File: src/rtl/stack_mem_controller.sv
// MEM-stage initiator for a 16-bit word data memory with a downward-growing stack.
// Optional macro STACK_CHECK_EN adds a sticky stack_err output and suppresses over/underflowing accesses.
module stack_mem_controller #(
    parameter int ADDR_W  = 11,
    parameter int SP_INIT = 2047
) (
    input  logic        clk,
    input  logic        rst,
    input  logic [2:0]  op,
    input  logic [31:0] addr_in,
    input  logic [15:0] wdata_in,
    input  logic [31:0] pc_in,
    input  logic [15:0] mem_read_data,
    output logic [31:0] mem_address,
    output logic [15:0] mem_write_data,
    output logic        mem_read,
    output logic        mem_write,
    output logic        mem_cs,
    output logic        stall,
    output logic [15:0] load_data,
    output logic        load_valid,
    output logic [31:0] pc_out,
    output logic        pc_valid,
`ifdef STACK_CHECK_EN
    output logic        stack_err,
`endif
    output logic [31:0] sp_out
);
    typedef enum logic {IDLE, SECOND} state_t;

    localparam logic [2:0] OP_LOAD = 3'd1, OP_STORE = 3'd2, OP_PUSH = 3'd3,
                           OP_POP = 3'd4, OP_PUSH_PC = 3'd5, OP_POP_PC = 3'd6;
    localparam logic [ADDR_W-1:0] SP_RST = ADDR_W'(SP_INIT);

    state_t              state_q, state_d;
    logic [ADDR_W-1:0]   sp_q, sp_d, sp_inc, sp_dec;
    logic                is_pop_q, is_pop_d, abort_q, abort_d;
    logic [15:0]         pc_lo_q, pc_lo_d, load_data_q, load_data_d;
    logic [31:0]         pc_out_q, pc_out_d, addr_c;
    logic                load_valid_q, load_valid_d, pc_valid_q, pc_valid_d;
    logic                rd_c, wr_c, stall_c, ovf, udf;
    logic [15:0]         wdata_c;

    assign sp_inc = sp_q + ADDR_W'(1);
    assign sp_dec = sp_q - ADDR_W'(1);

`ifdef STACK_CHECK_EN
    assign ovf = (sp_q == '0);
    assign udf = (sp_q == SP_RST);
`else
    assign ovf = 1'b0;
    assign udf = 1'b0;
`endif

    always_comb begin
        state_d      = state_q;
        sp_d         = sp_q;
        is_pop_d     = is_pop_q;
        abort_d      = abort_q;
        pc_lo_d      = pc_lo_q;
        load_data_d  = load_data_q;
        pc_out_d     = pc_out_q;
        load_valid_d = 1'b0;
        pc_valid_d   = 1'b0;
        rd_c         = 1'b0;
        wr_c         = 1'b0;
        stall_c      = 1'b0;
        addr_c       = '0;
        wdata_c      = '0;
        if (state_q == IDLE) begin
            case (op)
                OP_LOAD: begin
                    rd_c = 1'b1; addr_c = addr_in;
                    load_data_d = mem_read_data; load_valid_d = 1'b1;
                end
                OP_STORE: begin
                    wr_c = 1'b1; addr_c = addr_in; wdata_c = wdata_in;
                end
                OP_PUSH: if (!ovf) begin
                    wr_c = 1'b1; addr_c = 32'(sp_q); wdata_c = wdata_in; sp_d = sp_dec;
                end
                OP_POP: if (!udf) begin
                    rd_c = 1'b1; addr_c = 32'(sp_inc); sp_d = sp_inc;
                    load_data_d = mem_read_data; load_valid_d = 1'b1;
                end
                OP_PUSH_PC: begin
                    stall_c = 1'b1; state_d = SECOND; is_pop_d = 1'b0;
                    pc_lo_d = pc_in[15:0]; abort_d = ovf;
                    if (!ovf) begin
                        wr_c = 1'b1; addr_c = 32'(sp_q); wdata_c = pc_in[31:16]; sp_d = sp_dec;
                    end
                end
                OP_POP_PC: begin
                    stall_c = 1'b1; state_d = SECOND; is_pop_d = 1'b1; abort_d = udf;
                    if (!udf) begin
                        rd_c = 1'b1; addr_c = 32'(sp_inc); sp_d = sp_inc;
                        pc_lo_d = mem_read_data;
                    end
                end
                default: ;
            endcase
        end else begin
            // Second word of a PC save/restore; op is ignored here.
            state_d = IDLE;
            if (!abort_q) begin
                if (is_pop_q) begin
                    if (!udf) begin
                        rd_c = 1'b1; addr_c = 32'(sp_inc); sp_d = sp_inc;
                        pc_out_d = {mem_read_data, pc_lo_q}; pc_valid_d = 1'b1;
                    end
                end else if (!ovf) begin
                    wr_c = 1'b1; addr_c = 32'(sp_q); wdata_c = pc_lo_q; sp_d = sp_dec;
                end
            end
        end
    end

    always_ff @(posedge clk) begin
        if (rst) begin
            state_q      <= IDLE;
            sp_q         <= SP_RST;
            is_pop_q     <= 1'b0;
            abort_q      <= 1'b0;
            pc_lo_q      <= '0;
            load_data_q  <= '0;
            pc_out_q     <= '0;
            load_valid_q <= 1'b0;
            pc_valid_q   <= 1'b0;
        end else begin
            state_q      <= state_d;
            sp_q         <= sp_d;
            is_pop_q     <= is_pop_d;
            abort_q      <= abort_d;
            pc_lo_q      <= pc_lo_d;
            load_data_q  <= load_data_d;
            pc_out_q     <= pc_out_d;
            load_valid_q <= load_valid_d;
            pc_valid_q   <= pc_valid_d;
        end
    end

`ifdef STACK_CHECK_EN
    logic err_q, err_d;
    logic push_word, pop_word;

    // Word-level intent regardless of suppression, so the flag sees blocked accesses.
    assign push_word = (state_q == IDLE) ? (op == OP_PUSH || op == OP_PUSH_PC)
                                         : (!abort_q && !is_pop_q);
    assign pop_word  = (state_q == IDLE) ? (op == OP_POP || op == OP_POP_PC)
                                         : (!abort_q && is_pop_q);

    always_comb begin
        err_d = err_q | (push_word & ovf) | (pop_word & udf);
    end

    always_ff @(posedge clk) begin
        if (rst) err_q <= 1'b0;
        else     err_q <= err_d;
    end

    assign stack_err = err_q;
`endif

    assign mem_read       = rd_c & ~rst;
    assign mem_write      = wr_c & ~rst;
    assign mem_cs         = mem_read | mem_write;
    assign stall          = stall_c & ~rst;
    assign mem_address    = addr_c;
    assign mem_write_data = wdata_c;
    assign load_data      = load_data_q;
    assign load_valid     = load_valid_q;
    assign pc_out         = pc_out_q;
    assign pc_valid       = pc_valid_q;
    assign sp_out         = 32'(sp_q);
endmodule

File: config.mk
export PLATFORM = ihp-sg13g2
export DESIGN_NAME = stack_mem_controller
export DESIGN_NICKNAME = d
export VERILOG_FILES = /design/src/rtl/stack_mem_controller.sv
export SDC_FILE = /design/constraint.sdc
export NUM_CORES = 1
export LEC_CHECK = 0
export BUFFER_PORTS_ARGS = -buffer_cell sg13g2_buf_2
export CAP_MARGIN = 20
export CORE_MARGIN = 18
export CORE_UTILIZATION = 44
export CTS_CLUSTER_DIAMETER = 100
export DETAILED_ROUTE_END_ITERATION = 6
export HOLD_SLACK_MARGIN = 0.03
export PLACE_DENSITY_LB_ADDON = 0.05
export SYNTH_ARGS = -nofsm -noshare
export SYNTH_HDL_FRONTEND = slang
export SYNTH_SLANG_ARGS = --single-unit
File: constraint.sdc
create_clock -name clk -period 1.2 [get_ports clk]
set_input_delay 0 -clock clk [delete_from_list [all_inputs] [get_ports clk]]
set_output_delay 0 -clock clk [all_outputs]
set_load 0.05 [all_outputs]
==> results.md, run 1 <==
| Metric | This run |
|---|---|
| Result of the run | finished with violations |
| Violations in the final reports | fanout limit, setup timing |
| Wl on Metal2 | 13400 um |
| Initial cell density of the core | 0.448 |
| Hold path start | op[1] |
| Worst R2R Setup Slack | -130 ps |
| Area of the placeable core | 18700 um2 |
| Worst-case setup margin in the final layout | -155 ps |
| Number of antenna diodes | 0 |
| Count of endpoints failing hold in the final timing report | 0 |
| Total via count in the routed design | 5045 |
| Sequential-to-total area share from yosys stat | 0.463 |
| Pin count of the biggest net entering global routing | 17 |
| First-pass GRT wire length | 37900 um |
| Register bit count reported by yosys | 79 |
| Antenna violations before repair | 0 |
| Clock slew seen by the registers of the worst setup and hold paths | 30 ps |
| Origin of the critical flop-to-flop path | sp_q[0] |
| Power density over the cells | 567 nW/um2 |
| Worst setup path end | mem_address[10] |
| Reg2reg end | sp_q[9] |
| Leakage power of the design | 445 nW |
| Critical setup path kind | register to output port |
| Post-synthesis instance area | 8360 um2 |
| Worst Path Required | 1200 ps |
| Worst hold slack | 72.8 ps |
| Synth cell types | 33 |
| Setup-failing EPs final | 35 |
| Die area | 30200 um2 |
| Post-layout min period | 1360 ps |
| First drt pass iteration count | 4 |
| Fin nets | 1067 |
| Routed via count divided by cell count | 5.15 |
| GRT Residual Overflow | 0 |
| Iteration-0 DRC count of the detailed router | 290 |
| Post-synthesis to final-layout area growth | 64.1% |
| Worst skew pair latency | 340 ps |
| Final estimated routing congestion in global placement | 0.616 |
| Avg WL per Cell | 26.0 um |
| RSZ-0062 raised after global routing | yes |
| Total I/O pin count | 235 |
| Number of max-fanout violations in the final report | 1 |
| Transition time of the tightest slew-check pin | 308 ps |
| Number of synthesis warnings | 1 |
| Max Clock Freq | 0.738 GHz |
| Routed Antenna Nets | 0 |
| Startpoint class of the critical path | register |
| VDD IR-drop max | 13.2 mV |
| Worst min-delay path class | input port to register |
| # H-tree levels | 4 |
| TritonCTS Sinks | 79 |
| Highest net fanout along the worst path | 6 |
| Synthesized instance count | 563 |
| Height of the die | 174 um |
| Clock buffer depth | 2 |
| Tap cell count | 0 |
| Capturing element type of the critical path | output port |
| Count of buffers from port buffering | 213 |
| Final clock period utilization by the worst path | 1.13 |
| CP Data Arrival Time | 1360 ps |
| Total length of routed wires | 25400 um |
| Worst setup path startpoint | state_q |
| Cell area after placement | 11000 um2 |
| Reported max-cap violation count | 0 |
| Overall fraction of global-route tracks in use | 0.110 |
| Slew headroom | 0.877 |
| Final design area excluding fillers | 13700 um2 |
| Max-slew violations | 0 |
| Fraction of layout cells with a size suffix above 1 | 0.347 |
| Worst setup skew after layout | 6.81 ps |
| Syn Area/Cell | 14.9 um2 |
| Number of buffers inserted during clock tree synthesis | 17 |
| DRC violation count after routing | 0 |
| Clock tree from TritonCTS | built |
| # rows | 36 |
| Width of the chip | 174 um |
| Metal4 routed WL | 751 um |
| Via count of the first global-routing pass | 5244 |
| Total negative slack for setup checks | -1920 ps |
| Main flop type after synthesis | sg13g2_dfrbpq_1 |
| Length in cells of the worst reg-to-reg path | 6 |
| Cell at the root of the clock tree | sg13g2_buf_4 |
| DPL Wire Length | 18900 um |
| Routed Metal3 length | 11200 um |
-- kinds of logic (layout without fill, tap and decap cells) --
family          Yosys count  after routing  synth area share
other cells               2            100           0.00174
compound gates          111            111             0.138
simple gates            225            225             0.226
mux                      22             22            0.0477
flops                    79             79             0.463
buf+inv                 117            435             0.111
xor+xnor                  7              7            0.0122
-- sequential cells by signal (all words and copies together), names as in the netlist --
| register | flops |
|---|---|
| sp_q | 11 |
| is_pop_q | 1 |
| pc_lo_q | 16 |
| load_valid | 1 |
| pc_valid | 1 |
| state_q | 1 |
| load_data | 16 |
| pc_out | 32 |
-- cells in the mapped netlist (6+ instances only) --
library cell / count / area share
sg13g2_buf_4: 8 / 0.014
sg13g2_and2_1: 23 / 0.025
sg13g2_a21oi_1: 30 / 0.033
sg13g2_buf_1: 42 / 0.036
sg13g2_a21o_1: 6 / 0.0091
sg13g2_nor2_1: 50 / 0.043
sg13g2_nand3_1: 10 / 0.011
sg13g2_nor3_1: 21 / 0.023
sg13g2_buf_2: 15 / 0.016
sg13g2_a22oi_1: 51 / 0.066
sg13g2_inv_1: 47 / 0.031
sg13g2_o21ai_1: 17 / 0.018
sg13g2_nand2_1: 88 / 0.076
sg13g2_mux2_1: 22 / 0.048
sg13g2_dfrbpq_1: 79 / 0.46
-- metrics by stage --
stage / power, mW / setup slack, ps / util / std cells
detailed placement: 5.41 / 26.8 / 0.591 / 873
global route: 8.08 / -254 / 0.734 / 979
CTS: 7.71 / -146 / 0.716 / 975
floorplan: 4.94 / -46.9 / - / 661
finish: 7.78 / -155 / 0.734 / 979
global placement: 5.39 / 59.7 / 0.591 / 873
-- power by group --
part | switching (mW) | internal (mW) | total, mW
Sequential | 0.0684 | 3.71 | 3.78
Clock | 0.745 | 1.14 | 1.88
Combinational | 1.19 | 0.932 | 2.13
Total | 2.01 | 5.78 | 7.78
-- per-layer routing --
layer | share of wire | vias to the layer above | GRT usage
Metal4 | 0.030 | 0 | 0.00566
Metal2 | 0.53 | 2290 | 0.279
Metal5 | 0 | - | 0
Metal1 | - | 2644 | -
Metal3 | 0.44 | 111 | 0.171
-- worst min-delay path by stage --
stage	to	depth (start not counted)
finish	is_pop_q	5
CTS	is_pop_q	5
global placement	load_data[6]	3
floorplan	load_data[0]	2
detailed placement	load_data[5]	3
global route	load_data[4]	5
-- critical path: stages (launching register included) --
cell,delay (ps)
sg13g2_dfrbpq_2,210
sg13g2_and2_2,110
sg13g2_buf_1,70
sg13g2_a21oi_2,110
sg13g2_buf_1,100
sg13g2_a21oi_1,40
sg13g2_o21ai_1,100
sg13g2_nand3_1,140
sg13g2_buf_8,130
-- cell type report --
| cell class | instances | area, um2 |
|---|---|---|
| fill | 861 | 4960 |
| clock buffer | 31 | 494 |
| multi-input combinational | 365 | 3690 |
| clock inverter | 1 | 5.44 |
| inverter | 47 | 258 |
| sequential | 79 | 3890 |
| timing repair buffer | 356 | 4660 |
| tie | 100 | 726 |
-- cells in the final DEF, fill, tap and decap left out, types with 3 or more instances in the layout --
master                count
sg13g2_and2_1            15
sg13g2_or3_1              3
sg13g2_nor2_2             6
sg13g2_buf_4             11
sg13g2_inv_1             47
sg13g2_buf_2            178
sg13g2_and2_2             8
sg13g2_nor2_1            45
sg13g2_a21oi_2            7
sg13g2_nand2_1           74
sg13g2_a21oi_1           25
sg13g2_xor2_1             3
sg13g2_tiehi             79
sg13g2_nor3_2             7
sg13g2_nand3_1           10
sg13g2_nand4_1            4
sg13g2_buf_16             6
sg13g2_tielo             21
sg13g2_mux2_1            22
sg13g2_xnor2_1            4
sg13g2_dlygate4sd3_1     34
sg13g2_buf_1             72
sg13g2_nor4_1             3
sg13g2_dfrbpq_2          10
sg13g2_a21o_1             4
sg13g2_nand3b_1           4
sg13g2_a22oi_1           51
sg13g2_nor3_1            19
sg13g2_nand2_2           14
sg13g2_a221oi_1           5
sg13g2_o21ai_1           17
sg13g2_dfrbpq_1          69
sg13g2_or4_1              3
sg13g2_buf_8             86
-- repair_timing --
item,CTS,global route
setup endpoints to repair,46,60
hold buffers,34,0
pin swaps,48,33
gates resized for setup,149,50
endpoints found under the hold margin,51,0
setup buffers,40,22
Note: power is estimated with default switching activity, not from simulation.
==> run 2, diff against run 1 <==
- ABC_AREA: not set -> 1
- BUFFER_PORTS_ARGS: -buffer_cell sg13g2_buf_2 -> -buffer_cell sg13g2_buf_1
==> run 2 against run 1 <==
  * The run still ends with fanout limit, setup timing unresolved
  * Wire length decreased by 3.7%
  * Power decreased by 2.6%
  * Core utilization decreased by 0.27 points
  * Synthesized cell count increased by 7.1%
  * Register-to-register slack got worse by 20 ps
  * Cell count increased by 5.3%
  * Worst setup slack got worse by 120 ps
  * Via count increased by 1.6%
  * Critical path depth increased by 2
  * Combinational power decreased by 9.9%
  * Global-route usage decreased by 0.52 points
  * Critical endpoint unchanged
  * Largest power group unchanged
==> results.md, run 2 <==
| Metric | This run | Change |
|---|---|---|
| Setup-failing EPs final | 16 | -54% |
| First drt pass iteration count | 4 | unchanged |
| Worst hold slack | 105 ps | +32.0 ps |
| Main flop type after synthesis | sg13g2_dfrbpq_1 |  |
| Clock tree from TritonCTS | built |  |
| Number of synthesis warnings | 1 | unchanged |
| Number of cells in the design after placement | 931 | +6.6% |
| Metal4 routed WL | 743 um | -1.1% |
| Via count of the first global-routing pass | 5186 | -1.1% |
| Power density over the cells | 578 nW/um2 | +1.9% |
| DRC violation count after routing | 0 | unchanged |
| Area contributors post-synth | sg13g2_dfrbpq_1 (48%), sg13g2_o21ai_1 (9.7%), sg13g2_nand2_1 (9.6%) |  |
| Register bit count reported by yosys | 79 | unchanged |
| Pin count of the biggest net entering global routing | 17 | unchanged |
| Violations in the final reports | fanout limit, setup timing |  |
| Worst skew pair latency | 330 ps | about the same |
| Routed via count divided by cell count | 4.97 | -3.5% |
| Most used standard cells in the synthesized netlist | sg13g2_nand2_1 (107), sg13g2_o21ai_1 (87), sg13g2_dfrbpq_1 (79), sg13g2_inv_1 (70), sg13g2_a21oi_1 (64) |  |
| Die area | 29500 um2 | -2.3% |
| Synth cell types | 25 | -24% |
| Number of antenna diodes | 0 | unchanged |
| Avg WL per Cell | 23.8 um | -8.5% |
| Origin of the critical flop-to-flop path | sp_q[1] |  |
| Clock slew seen by the registers of the worst setup and hold paths | 40 ps | about the same |
| Leakage power of the design | 408 nW | -8.4% |
| Transition time of the tightest slew-check pin | 249 ps | -59.6 ps |
| Syn Area/Cell | 13.5 um2 | -9.3% |
| Post-synthesis to final-layout area growth | 61.4% |  |
| Hold path start | op[0] |  |
| Startpoint class of the critical path | register |  |
| Synthesized instance count | 603 | +7.1% |
| Highest net fanout along the worst path | 4 | -2 |
| Wl on Metal2 | 12900 um | -3.8% |
| Filler cell count in the final layout | 847 | -1.6% |
| Fraction of layout cells with a size suffix above 1 | 0.154 | -0.193 |
| DPL Wire Length | 18900 um | -0.30% |
| Max-slew violations | 0 | unchanged |
| Critical setup path kind | register to output port |  |
| Most frequently used cell type in the post-synthesis netlist | sg13g2_nand2_1 |  |
| # H-tree levels | 4 | unchanged |
| Antenna violations before repair | 0 | unchanged |
| Post-layout min period | 1480 ps | +121 ps |
| Max reg flops | 32 | unchanged |
| Total I/O pin count | 235 | unchanged |
| Width of the chip | 172 um | -1.2% |
| Worst setup skew after layout | 8.35 ps | +1.55 ps |
| Total length of routed wires | 24500 um | -3.7% |
| Result of the run | finished with violations |  |
| Tap cell count | 0 | unchanged |
| Cell at the root of the clock tree | sg13g2_buf_4 |  |
| Area of the placeable core | 17900 um2 | -4.1% |
| Length in cells of the worst reg-to-reg path | 9 | +3 |
| Number of buffers inserted during clock tree synthesis | 17 | unchanged |
| Worst R2R Setup Slack | -150 ps | -20 ps |
| Number of max-fanout violations in the final report | 1 | unchanged |
| Slew headroom | 0.901 | +0.0238 |
| CP Data Arrival Time | 1480 ps | +120 ps |
| Final design area excluding fillers | 13100 um2 | -4.5% |
| GRT Residual Overflow | 0 | unchanged |
| Max Clock Freq | 0.677 GHz | -8.2% |
| Commonest cells after routing, fill and taps aside | sg13g2_buf_1 (249), sg13g2_nand2_1 (87), sg13g2_o21ai_1 (87) |  |
| Yosys top cell by area | sg13g2_dfrbpq_1 |  |
| Worst Path Required | 1200 ps | about the same |
| Instance count along the most critical hold path | 6 | +1 |
| VDD IR-drop max | 11.6 mV | -12% |
| Share of the synthesized area in the top cell type | 0.477 | +0.0138 |
| Final estimated routing congestion in global placement | 0.590 | -4.3% |
| Total via count in the routed design | 5128 | +1.6% |
| Clock buffer depth | 2 | unchanged |
| Post-route total power | 7.58 mW | -2.6% |
| Worst min-delay path class | input port to register |  |
| Routed Metal3 length | 10800 um | -3.6% |
| Post-synthesis instance area | 8120 um2 | -2.9% |
| Routed Antenna Nets | 0 | unchanged |
| Iteration-0 DRC count of the detailed router | 325 | +12% |
| Sequential-to-total area share from yosys stat | 0.477 | +0.0138 |
| # rows | 35 | -2.8% |
| Post-route core utilization | 0.732 | -0.00275 |
| Total negative slack for setup checks | -1820 ps | +92.9 ps |
| Endpoint of the worst hold path | state_q |  |
| Height of the die | 172 um | -1.2% |
| Reg2reg end | sp_q[10] |  |
| Worst-case setup margin in the final layout | -276 ps | -121 ps |
| Fin nets | 1119 | +4.9% |
| TritonCTS Sinks | 79 | unchanged |
| Overall fraction of global-route tracks in use | 0.105 | -0.00521 |
| Count of endpoints failing hold in the final timing report | 0 | unchanged |
| Capturing element type of the critical path | output port |  |
| Cell area after placement | 11000 um2 | about the same |
| Number of non-filler instances in the completed layout | 1031 | +5.3% |
| Pre-CTS setup slack | -39.9 ps | -66.7 ps |
| Reported max-cap violation count | 0 | unchanged |
| Count of buffers from port buffering | 213 | unchanged |
| Initial cell density of the core | 0.453 | +0.00574 |
| Final clock period utilization by the worst path | 1.23 | +0.101 |
| Most common cell after layout, fill and taps aside | sg13g2_buf_1 |  |
| RSZ-0062 raised after global routing | yes |  |
| First-pass GRT wire length | 35200 um | -7.1% |
[run 2: cell types whose count changed in the layout (fill, tap and decap cells not counted), sizes merged, moves of 5 or more]
cell / previous run / this run
nor3: 26 / 3
nand3: 10 / 46
inv: 48 / 74
a221oi: 5 / 0
o21ai: 17 / 87
mux2: 22 / 0
nor2b: 4 / 43
nand2: 88 / 109
nor2: 51 / 19
a22oi: 51 / 7
and2: 23 / 1
a21oi: 32 / 64
[run 2: critical path, cell delays in order, from the launching register on]
cell             delay, ps
sg13g2_dfrbpq_2        200
sg13g2_inv_4            30
sg13g2_nor3_2          100
sg13g2_nand3_1         150
sg13g2_nor3_2          110
sg13g2_buf_2           100
sg13g2_nand3_1         130
sg13g2_nand2_1          80
sg13g2_nand3_1          70
sg13g2_nand3_1          70
sg13g2_buf_8           100
[run 2: cells by family (layout without fill, tap and decap cells)]
family	after synthesis	after routing	synth area share
and+or+nand+nor	225	225	0.227
AOI/OAI and AO/OA	161	161	0.183
buffers and inverters	131	461	0.103
DFF	79	79	0.477
xor gates and xnor gates	5	5	0.00894
other	2	100	0.00179
[run 2: cell type report]
type / count / area, um2 / share of cell area
clock inverters: 1 / 5.44 / 0.000415
multi-input cells: 391 / 3530 / 0.270
clock buffers: 31 / 494 / 0.0377
tie cells: 100 / 726 / 0.0554
inverters: 73 / 426 / 0.0325
repair buffers: 356 / 4040 / 0.308
flip-flops and latches: 79 / 3880 / 0.296
[run 2: repair_timing]
action	4_1_cts	5_1_grt
setup buffers	15	24
gates cloned	0	0
endpoints found under the setup margin	50	70
hold endpoints to repair	52	0
hold buffers	35	0
pin swaps	10	30
resized for setup	44	109
[run 2: where the power goes]
group / internal (mW) / switching [mW]
logic: 0.800 / 1.12
clock network: 1.14 / 0.742
registers: 3.70 / 0.0757
[run 2: worst max-delay path by stage]
stage          startpoint              end  slack (ps)  depth (start not counted)
4_1_cts           sp_q[0]  mem_address[10]        -300                         10
2_1_floorplan     sp_q[1]   mem_address[9]        -220                          8
5_1_grt           sp_q[2]  mem_address[10]        -400                         10
6_report          sp_q[2]  mem_address[10]        -280                         10
3_3_place_gp      sp_q[1]         sp_q[10]          10                          8
3_5_place_dp      sp_q[1]         sp_q[10]         -40                          8
[run 2: routing by layer]
metal / vias to the layer above / track usage / part of all wire
Metal4: 0 / 0.00325 / 0.030
Metal5: - / 0 / 0
Metal3: 122 / 0.170 / 0.44
Metal2: 2266 / 0.258 / 0.53
Metal1: 2740 / - / -
==> run 3, diff against run 2 <==
- CORE_UTILIZATION: 44 -> 52
- clock period: 1.2 -> 1.79 ns (I/O delays scaled with it)
==> run 3 against run 2 <==
  * The flow finishes with violations (fanout limit)
  * Wire length fell by 7.9%
  * Global-route usage rose by 1.1 points
  * Design area decreased by 14%
  * Critical path depth shrank 1
  * Via count down 2.3%
  * Largest cell class is now sequential cells
  * Highest routed layer unchanged
==> results.md, run 3 (synthesis gave the netlist of run 2 again) <==
| Metric | This run | Change |
|---|---|---|
| Via count of the first global-routing pass | 4940 | -4.7% |
| Die area | 25900 um2 | -12% |
| CP Data Arrival Time | 1670 ps | +190 ps |
| Width of the chip | 161 um | -6.3% |
| Total via count in the routed design | 5008 | -2.3% |
| Routed Metal3 length | 10100 um | -6.7% |
| Max-slew violations | 0 | unchanged |
| Metal4 routed WL | 633 um | -15% |
| Endpoint of the worst hold path | state_q |  |
| Cell-by-cell listing of the critical path | nand2_2, nor3_2, nand3_1, nor3_2, nand3_1, nand2_1, nand3_1, nand3_1, buf_2 |  |
| Overall fraction of global-route tracks in use | 0.117 | +0.0115 |
| Clock slew seen by the registers of the worst setup and hold paths | 30 ps | about the same |
| Highest net fanout along the worst path | 5 | +1 |
| First-pass GRT wire length | 34700 um | -1.7% |
| Slowest stage delay, CP | 220 ps | +20 ps |
| Violations in the final reports | fanout limit |  |
| Origin of the critical flop-to-flop path | state_q |  |
| Length in cells of the worst reg-to-reg path | 8 | -1 |
| Setup-failing EPs final | 0 | -16 |
| Pin count of the biggest net entering global routing | 17 | unchanged |
| DPL Wire Length | 18300 um | -3.3% |
| Count of endpoints failing hold in the final timing report | 0 | unchanged |
| Number of cells in the design after placement | 913 | -1.9% |
| Fraction of layout cells with a size suffix above 1 | 0.0290 | -0.125 |
| Antenna violations before repair | 0 | unchanged |
| Final clock period utilization by the worst path | 0.936 |  |
| Fraction of power spent switching nets | 0.256 | about the same |
| Worst Path Required | 1790 ps | +590 ps |
| Reg power frac | 0.549 | +0.051 |
| Clock buffer depth | 2 | unchanged |
| # H-tree levels | 4 | unchanged |
| Reported max-cap violation count | 0 | unchanged |
| Most common cell after layout, fill and taps aside | sg13g2_buf_1 |  |
| Post-layout min period | 1670 ps |  |
| VDD IR-drop max | 12.1 mV | +4.5% |
| Total length of routed wires | 22600 um | -7.9% |
| Number of antenna diodes | 0 | unchanged |
| Number of non-filler instances in the completed layout | 965 | -6.4% |
| Startpoint class of the critical path | register |  |
| Total I/O pin count | 235 | unchanged |
| DRC violation count after routing | 0 | unchanged |
| Commonest cells after routing, fill and taps aside | sg13g2_buf_1 (268), sg13g2_nand2_1 (107), sg13g2_o21ai_1 (87) |  |
| Number of buffers inserted during clock tree synthesis | 17 | unchanged |
| RSZ-0062 raised after global routing | yes |  |
| Max Clock Freq | 0.597 GHz |  |
| Cell repeated most along the worst path | sg13g2_nand3_1 |  |
| # rows | 32 | -8.6% |
| Cell with the largest stage delay on the worst path | sg13g2_dfrbpq_1 |  |
| Fin nets | 1067 | -4.6% |
| Iteration-0 DRC count of the detailed router | 243 | -25% |
| Area of the placeable core | 15000 um2 | -16% |
| Worst setup skew after layout | 3.37 ps | -4.98 ps |
| Routed via count divided by cell count | 5.19 | +4.3% |
| Cell at the root of the clock tree | sg13g2_buf_4 |  |
| Worst min-delay path class | input port to register |  |
| Height of the die | 161 um | -6.3% |
| Count of buffers from port buffering | 213 | unchanged |
| Worst skew pair latency | 330 ps | about the same |
| Result of the run | finished with violations |  |
| Net switching power figure | 1.18 mW | -39% |
| Tap cell count | 0 | unchanged |
| Number of max-fanout violations in the final report | 1 | unchanged |
| Critical setup path kind | register to output port |  |
| GRT Residual Overflow | 0 | unchanged |
| Avg WL per Cell | 23.4 um | -1.6% |
| Comb power frac | 0.206 | -0.048 |
| Slew headroom | 0.851 | -0.0500 |
| Transition time of the tightest slew-check pin | 374 ps | +125 ps |
| Worst R2R Setup Slack | 340 ps | +490 ps |
| First drt pass iteration count | 4 | unchanged |
| TritonCTS Sinks | 79 | unchanged |
| Max reg flops | 32 | unchanged |
| Wl on Metal2 | 11800 um | -8.6% |
| Total negative slack for setup checks | 0 ps | +1820 ps |
| Routed Antenna Nets | 0 | unchanged |
| Clock tree from TritonCTS | built |  |
| Hold path start | op[2] |  |
| Fraction of power consumed by the clock network | 0.245 | -0.003 |
| Reg2reg end | pc_lo_q[0] |  |
| Internal portion of total power | 3.43 mW | -39% |
| Leakage power of the design | 292 nW | -28% |
| Initial cell density of the core | 0.540 | +0.0865 |
| Power density over the cells | 407 nW/um2 | -30% |
| Final estimated routing congestion in global placement | 0.601 | +1.9% |
| Capturing element type of the critical path | output port |  |
| Post-synthesis to final-layout area growth | 39.2% |  |
| Instance count along the most critical hold path | 5 | -1 |
run 3: cell types whose count changed in the layout (fill, tap and decap cells not counted), sizes merged:
cell	change
buf	-64
dlygate4sd3	-2
run 3: timing repair:
item	in CTS	in global routing
cloned	0	0
setup endpoints to repair	1	2
endpoints found under the hold margin	50	0
setup buffers	1	0
hold buffers	33	0
pin swaps	1	0
resized for setup	0	2
run 3: stage by stage:
stage	power [mW]	area, um2	hold WS [ps]	setup WS, ps	utilization
final	4.61	11300	121	115	0.752
after global routing	4.77	11300	149	-16.6	0.752
after CTS	4.61	11300	114	50.3	0.752
after detailed placement	3.44	10400	211	297	0.689
after global placement	3.42	10400	198	421	0.689
after floorplan	3.20	8830	99.4	268	-
run 3: power groups by stage:
stage	Clock (mW)	Combinational, mW	Sequential [mW]
after global placement	0	0.872	2.55
after global routing	1.21	1.03	2.54
after detailed placement	0	0.886	2.55
final	1.13	0.950	2.53
after CTS	1.14	0.937	2.53
after floorplan	0	0.566	2.64
run 3: layer usage:
| metal | vias to the layer above | part of all wire | track usage |
|---|---|---|---|
| Metal1 | 2618 | - | - |
| Metal2 | 2276 | 0.52 | 0.305 |
| Metal3 | 114 | 0.45 | 0.176 |
| Metal4 | 0 | 0.028 | 0.00158 |
| Metal5 | - | 0 | 0 |
run 3: how the worst max path moves through the flow:
stage,from,end,slack [ps],cells after the start
4_1_cts,sp_q[1],mem_address[10],50,9
5_1_grt,sp_q[1],mem_address[10],-20,9
6_report,sp_q[1],mem_address[10],120,9
3_3_place_gp,sp_q[1],mem_address[10],420,9
3_5_place_dp,op[2],pc_lo_q[0],300,11
2_1_floorplan,sp_q[1],mem_address[9],270,8
run 3: cell type report:
class                           instances  area, um2
Fill cell                             736       3730
Tie cell                              100        726
Multi-Input combinational cell        391       3400
Sequential cell                        79       3870
Clock inverter                          1       5.44
Inverter                               73        403
Clock buffer                           17        392
Timing Repair Buffer                  304       2510
run 3: worst max-delay path, delay by kind of cell, from the launching register on:
family                 cells  cell delay, ps
buffers and inverters      1             140
DFF                        1             220
and+or+nand+nor            8             970
